**src/rtl/mem_access_unit.sv**
```systemverilog
// Load/store front end: one request in, one checked data-memory access, one response out.
// Optional alignment trap is compiled in with `define LSU_MISALIGN_TRAP_EN.
module mem_access_unit #(
  parameter int ADDR_W    = 32,
  parameter int DATA_W    = 32,
  parameter int MEM_BYTES = 100,
  parameter int TAG_W     = 5
) (
  input  logic              clk,
  input  logic              rst_n,
  input  logic              req_valid,
  output logic              req_ready,
  input  logic              req_we,
  input  logic [2:0]        req_funct3,
  input  logic [ADDR_W-1:0] req_addr,
  input  logic [DATA_W-1:0] req_wdata,
  input  logic [TAG_W-1:0]  req_tag,
  output logic              resp_valid,
  input  logic              resp_ready,
  output logic [DATA_W-1:0] resp_rdata,
  output logic [TAG_W-1:0]  resp_tag,
  output logic              resp_fault,
  output logic [1:0]        resp_fault_code,
  output logic [2:0]        dm_funct3,
  output logic [ADDR_W-1:0] dm_address,
  output logic              dm_memwrite,
  output logic              dm_memread,
  output logic [DATA_W-1:0] dm_wdata,
  input  logic [DATA_W-1:0] dm_rdata
);

  typedef enum logic [1:0] {
    IDLE   = 2'b00,
    ACCESS = 2'b01,
    RESP   = 2'b10
  } state_t;

  localparam logic [ADDR_W:0] LAST_BYTE = (ADDR_W+1)'(MEM_BYTES - 1);

  // One extra address bit keeps a wrapping end address from looking in range.
  function automatic logic [1:0] fault_code_f(input logic              we,
                                              input logic [2:0]        f3,
                                              input logic [ADDR_W-1:0] addr);
    logic            legal_s;
    logic            mis_s;
    logic [ADDR_W:0] size_m1_s;
    logic [ADDR_W:0] last_s;
    logic [1:0]      code_s;
    case (f3)
      3'b000, 3'b001, 3'b010: legal_s = 1'b1;
      3'b100, 3'b101:         legal_s = ~we;
      default:                legal_s = 1'b0;
    endcase
    case (f3[1:0])
      2'b00:   size_m1_s = {(ADDR_W+1){1'b0}};
      2'b01:   size_m1_s = {{ADDR_W{1'b0}}, 1'b1};
      default: size_m1_s = {{(ADDR_W-1){1'b0}}, 2'b11};
    endcase
`ifdef LSU_MISALIGN_TRAP_EN
    case (f3[1:0])
      2'b01:   mis_s = addr[0];
      2'b10:   mis_s = (addr[1:0] != 2'b00);
      default: mis_s = 1'b0;
    endcase
`else
    mis_s = 1'b0;
`endif
    last_s = {1'b0, addr} + size_m1_s;
    if (!legal_s) begin
      code_s = 2'b11;
    end else if (mis_s) begin
      code_s = 2'b01;
    end else if (last_s > LAST_BYTE) begin
      code_s = 2'b10;
    end else begin
      code_s = 2'b00;
    end
    return code_s;
  endfunction

  state_t            state_r;
  logic              we_r;
  logic [2:0]        funct3_r;
  logic [ADDR_W-1:0] addr_r;
  logic [DATA_W-1:0] wdata_r;
  logic [TAG_W-1:0]  tag_r;
  logic [1:0]        fault_r;
  logic              resp_valid_r;
  logic [DATA_W-1:0] resp_rdata_r;
  logic [TAG_W-1:0]  resp_tag_r;
  logic              resp_fault_r;
  logic [1:0]        resp_fault_code_r;
  logic              memwrite_s;
  logic              memread_s;

  // Request/response FSM with latched request fields and registered response.
  always_ff @(posedge clk or negedge rst_n) begin
    if (!rst_n) begin
      state_r           <= IDLE;
      we_r              <= 1'b0;
      funct3_r          <= 3'b000;
      addr_r            <= {ADDR_W{1'b0}};
      wdata_r           <= {DATA_W{1'b0}};
      tag_r             <= {TAG_W{1'b0}};
      fault_r           <= 2'b00;
      resp_valid_r      <= 1'b0;
      resp_rdata_r      <= {DATA_W{1'b0}};
      resp_tag_r        <= {TAG_W{1'b0}};
      resp_fault_r      <= 1'b0;
      resp_fault_code_r <= 2'b00;
    end else begin
      case (state_r)
        IDLE: begin
          if (req_valid) begin
            we_r     <= req_we;
            funct3_r <= req_funct3;
            addr_r   <= req_addr;
            wdata_r  <= req_wdata;
            tag_r    <= req_tag;
            fault_r  <= fault_code_f(req_we, req_funct3, req_addr);
            state_r  <= ACCESS;
          end else begin
            state_r  <= IDLE;
          end
        end
        ACCESS: begin
          resp_valid_r      <= 1'b1;
          resp_tag_r        <= tag_r;
          resp_fault_r      <= (fault_r != 2'b00);
          resp_fault_code_r <= fault_r;
          resp_rdata_r      <= (!we_r && fault_r == 2'b00) ? dm_rdata : {DATA_W{1'b0}};
          state_r           <= RESP;
        end
        RESP: begin
          if (resp_ready) begin
            resp_valid_r <= 1'b0;
            state_r      <= IDLE;
          end else begin
            state_r      <= RESP;
          end
        end
        default: begin
          resp_valid_r <= 1'b0;
          state_r      <= IDLE;
        end
      endcase
    end
  end

  // Strobes follow the state directly so an asynchronous reset drops them at once.
  always_comb begin
    memwrite_s = 1'b0;
    memread_s  = 1'b0;
    if (state_r == ACCESS && fault_r == 2'b00) begin
      memwrite_s = we_r;
      memread_s  = ~we_r;
    end else begin
      memwrite_s = 1'b0;
      memread_s  = 1'b0;
    end
  end

  assign req_ready       = (state_r == IDLE);
  assign resp_valid      = resp_valid_r;
  assign resp_rdata      = resp_rdata_r;
  assign resp_tag        = resp_tag_r;
  assign resp_fault      = resp_fault_r;
  assign resp_fault_code = resp_fault_code_r;
  assign dm_funct3       = funct3_r;
  assign dm_address      = addr_r;
  assign dm_wdata        = wdata_r;
  assign dm_memwrite     = memwrite_s;
  assign dm_memread      = memread_s;

endmodule

```
**config.mk**
```make
export PLATFORM = ihp-sg13g2
export DESIGN_NAME = mem_access_unit
export DESIGN_NICKNAME = d
export VERILOG_FILES = /design/src/rtl/mem_access_unit.sv
export SDC_FILE = /design/constraint.sdc
export NUM_CORES = 1
export LEC_CHECK = 0
export BUFFER_PORTS_ARGS = -buffer_cell sg13g2_buf_2
export CORE_MARGIN = 17
export CORE_UTILIZATION = 52
export CTS_CLUSTER_DIAMETER = 50
export DETAILED_ROUTE_END_ITERATION = 8
export PLACE_DENSITY = 0.95
export SLEW_MARGIN = 20
export SYNTH_ARGS = -nofsm -noshare
export SYNTH_HDL_FRONTEND = slang
export SYNTH_SLANG_ARGS = --single-unit
```
**constraint.sdc**
```tcl
create_clock -name clk -period 1.6 [get_ports clk]
set_input_delay 0.16 -clock clk [delete_from_list [all_inputs] [get_ports clk]]
set_output_delay 0.16 -clock clk [all_outputs]
set_load 0.01 [all_outputs]
```
==> results of run 1 <==
[critical path, delay by kind of cell, from the launching register on]
family | cells | cell delay, ps
buffers and inverters | 3 | 550
multiplexers | 1 | 190
AND/OR/NAND/NOR | 2 | 390
flip-flops | 1 | 220
[power groups by stage]
stage	sequential (mW)	clock [mW]	combinational [mW]
floorplan	5.93	0	1.08
global placement	5.81	0	2.21
detailed placement	5.83	0	2.29
CTS	5.80	2.39	2.45
global route	5.91	2.56	2.67
finish	5.82	2.39	2.51
[routing by layer]
metal,up-vias,track usage,part of all wire
Metal1,2077,-,-
Metal2,2089,0.359,0.59
Metal3,179,0.164,0.37
Metal4,2,0.00279,0.040
Metal5,-,0,0.00012
[sequential cells by signal, summed over array words and instances, names as in the netlist]
register,flops
state_r,2
resp_tag,5
we_r,1
resp_fault_code,2
dm_funct3,3
dm_address,32
resp_rdata,32
resp_valid,1
fault_r,2
tag_r,5
dm_wdata,32
resp_fault,1
[metrics by stage]
step	hold slack (ps)	area (sq um)	total power [mW]	worst slack [ps]
floorplan	257	8540	7.01	633
global placement	278	10500	8.01	262
detailed placement	282	10500	8.12	179
CTS	111	13200	10.6	106
global route	105	13200	11.2	6.66
finish	112	13200	10.7	120
[layout make-up]
cell class	count	area (sq um)
Fill cell	478	2750
Clock inverter	10	54.4
Inverter	37	203
Sequential cell	118	5780
Clock buffer	49	856
Multi-Input combinational cell	155	2210
Timing Repair Buffer	373	4080
[worst paths after layout]
| kind | slack, ps | cells after the start | to |
|---|---|---|---|
| setup / recovery | 120 | 6 | dm_wdata[14] |
| max in group asynchronous | 660 | 4 | dm_funct3[1] |
| min in group asynchronous | 380 | 2 | resp_rdata[13] |
| hold / removal | 110 | 3 | state_r[0] |
| hold reg to reg | 290 | 2 | resp_fault_code[1] |
| setup reg to reg | 120 | 6 | dm_wdata[14] |
[synthesized netlist by cell type (all sizes together)]
master	n
nand2	7
nor2b	2
nand2b	2
o21ai	6
nor2	4
inv	37
nand3	3
a22oi	33
a21oi	3
nor3	2
buf	17
nor4	8
dfrbpq	118
mux2	79
nand4	5
and2	1
[logic make-up (layout without fill, tap and decap cells)]
logic type	count (synthesis)	count (layout)
DFF	118	118
buffers and inverters	54	469
and+or+nand+nor	34	34
AOI/OAI and AO/OA	42	42
muxes	79	79
[what timing repair did]
action                                 4_1_cts  5_1_grt
hold buffers                               107        0
gates resized for setup                      0        1
endpoints found under the hold margin      108        0
setup endpoints to repair                    0       15
==> flow_summary.ini, run 1 <==
[floorplanning]
initial_core_util = 0.536
ios = 220
dieArea_sq_um = 26300
rows = 33
tap_cells = 0
die_x_microns = 162
coreArea_sq_um = 15900
die-height_microns = 162

[clocking]
htreeDepth = 5
cts_max_path_buffers = 3
cts_tree = built
cts.clk_slew.worst_paths_ps = 40
clock_latency_ps = 420
numCtsBuffers = 49
cts_setup_buffers = 0
clock-sinks = 118
clockRootBuffer = buf_4

[worst_setup_path]
required_ps = 1900
crit_path_max_incr_delay_ps = 240
path_class = reg -> reg
timing.rr.start = state_r[0]
crit_chain = nor2_1, nand2_1, inv_2, buf_1, buf_2, mux2_1
critPathSlowestCell = nand2_1
worstPathMaxFanout = 8
end_kind = flop
critical_path_arrival_ps = 1780
crit_start = state_r[0]
cp-start-kind = flop

[power_and_ir_drop]
swShare = 0.222
p_clk_frac = 0.223
power.leakage_nw = 320
switching_power_mw = 2.38
p_per_area_nw_per_um2 = 814
intPower_mw = 8.34
seq_power_share = 0.543
ir_worst_vdd_v = 0.00969
p_comb_frac = 0.234

[timing]
post-route-period-util = 0.925
fin_setup_tns_ps = 0
fin_crit_ps = 1480
slew_headroom = 0.900
setup_viol = 0
clock_skew_ps = 12.4
max_freq_mhz = 676
slew_viol_final = 0
finalHoldViolations = 0
drv_fanout = 1
rsz0062_at_grt = false
worstMarginPinSlew_ps = 252

[logic_synthesis]
yosysSeqAreaShare = 0.677
ys_ff_latch = 118
synth_area_per_cell_sq_um = 26.1
yosysWarnings = 1
synth.area.top_cells = dfrbpq_1 (68%), mux2_1 (16%), a22oi_1 (4.2%)
synth-compound-area-share = 0.0515
post-synth-top-area-cell = dfrbpq_1
synth_xor_area_frac = 0
synth-simple-area-share = 0.0384
netlist_instances = 327
synth_comb_area_leader = multiplexers
synth_top_area_frac = 0.677
synthMuxAreaShare = 0.168
synth_area_sq_um = 8540
synth.net_count = 436
synthDistinctLibCells = 23

[detailed_routing]
wl_per_cell_microns = 33.1
wl_metal4_microns = 987
wl_metal2_mm = 14.4
final_antenna_net_count = 0
dr.pass1.iters = 4
wl_metal3_mm = 9.17
wl_mm = 24.6
drc = 0
drtIter0Drc = 295
num_vias = 4347
viasPerCell = 5.86

[grt]
grt_pass1_wl_mm = 36.0
antenna_found_initial = 0
grt_start_max_net_pins = 17
overflow = 0
grt_pass1_vias = 4441
track_usage = 0.125

[finish]
final_core_util = 0.828
stdcell_count = 742
layout_commonest_cell = buf_2
layout_common_cells = buf_2 (222), dfrbpq_1 (118), dlygate4sd3_1 (107)
drive_gt1_frac = 0.373
diodes = 0
area_growth_pct = 54.3
nets = 843

[hold_path]
min-delay-start = req_valid
min_path_type = in -> reg

[run_status]
violations = max-fanout violations
outcome = finished, violations left

[placement]
port_buffers = 219
dp_hpwl_mm = 15.5
placed_cells = 576
place_congestion = 0.589

[run]
cap_violations = 0
(Power assumes the default switching activity.)
==> run 2: changes to the inputs <==
Settings changed: RECOVER_POWER set to 100.
==> run 2 against run 1 <==
The flow still finishes with violations (max-fanout violations). Final cell count did not move. Sequential cell count stayed put. Register-to-register slack barely moved. Critical path type unchanged. Highest routed layer is now Metal4.
==> flow_summary.ini, run 2 (synthesized netlist as in run 1, its figures left out) <==
[timing]
drv_fanout = 1
slew_viol_final = 0
fin_hold_ws_ps = 114
fin_setup_tns_ps = 0
rsz0062_at_grt = false
clock_skew_ps = 12.6
max_freq_mhz = 676
finalHoldViolations = 0
slew_headroom = 0.895
post-route-period-util = 0.925
setup_viol = 0
fin_crit_ps = 1480
worstMarginPinSlew_ps = 263

[detailed_routing]
viasPerCell = 5.86
drc = 0
num_vias = 4348
wl_per_cell_microns = 33.0
wl_mm = 24.5
dr.pass1.iters = 4
final_antenna_net_count = 0
drtIter0Drc = 281

[worst_setup_path]
r2r_slack_ps = 120
critical_path_arrival_ps = 1770
timing.rr.end = dm_wdata[1]
crit_path_max_incr_delay_ps = 240
worstPathMaxFanout = 7
timing.rr.start = state_r[0]
reg2reg_depth = 6
crit_end = dm_wdata[1]
end_kind = flop
critPathSlowestCell = nand2_1
crit_start = state_r[0]
path_class = reg -> reg
cp-start-kind = flop
crit_chain = nor2_1, nand2_1, inv_2, buf_2, buf_1, mux2_1
required_ps = 1890

[floorplanning]
ios = 220
die_x_microns = 162
coreArea_sq_um = 15900
rows = 33
tap_cells = 0
dieArea_sq_um = 26300
initial_core_util = 0.536
die-height_microns = 162

[run_status]
violations = max-fanout violations
outcome = finished, violations left

[power_and_ir_drop]
p_comb_frac = 0.220
p_per_area_nw_per_um2 = 810
switching_power_mw = 2.36
ir_worst_vdd_v = 0.00761
intPower_mw = 8.16
power.leakage_nw = 313
seq_power_share = 0.553
swShare = 0.224
p_clk_frac = 0.227

[clocking]
clockRootBuffer = buf_4
numCtsBuffers = 49
cts_max_path_buffers = 3
clock-sinks = 118
cts_setup_buffers = 0
cts.clk_slew.worst_paths_ps = 40
clock_latency_ps = 420
htreeDepth = 5
cts_tree = built

[grt]
overflow = 0
grt_start_max_net_pins = 17
grt_pass1_wl_mm = 36.0
antenna_found_initial = 0
grt_pass1_vias = 4441
grt.metal3_usage = 0.164
grt_use_metal4 = 0.00279
top_usage_layer = Metal2
grt_use_metal2 = 0.359
track_usage = 0.125

[finish]
num-fill-cells = 562
nets = 843
stdcell_count = 742
layout_commonest_cell = buf_1
drive_gt1_frac = 0.221
area_growth_pct = 51.9
diodes = 0
final_core_util = 0.815
layout_common_cells = buf_1 (157), dfrbpq_1 (118), buf_2 (109)
post-route-cell-area_sq_um = 13000

[placement]
dpl-instance-area_sq_um = 10500
dp_hpwl_mm = 15.5
port_buffers = 219
placed_cells = 576
place_congestion = 0.589

[run]
cap_violations = 0

[hold_path]
min_path_type = in -> reg
==> run 2: routing by layer <==
metal	vias up	routed length, microns
Metal1	2073	-
Metal2	2125	14600
Metal3	150	9170
Metal4	0	726
Metal5	-	0
==> run 2: power groups by stage <==
| stage | logic (mW) | clock network, mW | registers [mW] |
|---|---|---|---|
| after global routing | 2.49 | 2.56 | 5.90 |
| final | 2.31 | 2.39 | 5.81 |
| after floorplan | 1.08 | 0 | 5.93 |
| after detailed placement | 2.29 | 0 | 5.83 |
| after global placement | 2.21 | 0 | 5.81 |
| after CTS | 2.45 | 2.39 | 5.80 |
==> run 2: what timing repair did <==
action / CTS / global route
endpoints found under the hold margin: 108 / 0
endpoints found under the setup margin: 0 / 15
hold buffers: 107 / 0
resized for setup: 0 / 1
==> run 2: critical path: cells and delay by family (launching register included) <==
family	cells	cell delay [ps]
muxes	1	220
DFF	1	220
and+or+nand+nor	2	390
buffers and inverters	3	520
==> run 2: metrics by stage <==
step | worst slack [ps] | power, mW
after floorplan | 633 | 7.01
after global placement | 262 | 8.01
after detailed placement | 179 | 8.12
after CTS | 106 | 10.6
after global routing | 10.7 | 10.9
final | 121 | 10.5
==> run 2: worst min path at each step <==
| stage | start | endpoint | slack [ps] | depth (start not counted) |
|---|---|---|---|---|
| finish | req_valid | state_r[0] | 110 | 3 |
| global route | req_valid | state_r[0] | 110 | 3 |
| CTS | req_valid | dm_address[30] | 110 | 3 |
| detailed placement | resp_fault_code[1] | resp_fault_code[1] | 280 | 2 |
| global placement | resp_fault_code[1] | resp_fault_code[1] | 280 | 2 |
| floorplan | rst_n | dm_address[0] | 260 | 0 |
==> run 2: final cells by class <==
class	count	area, sq um	share of cell area
Inverter	37	203	0.0157
Clock inverter	10	54.4	0.00419
Timing Repair Buffer	373	3880	0.299
Multi-Input combinational cell	155	2210	0.170
Clock buffer	49	856	0.0660
Sequential cell	118	5780	0.445
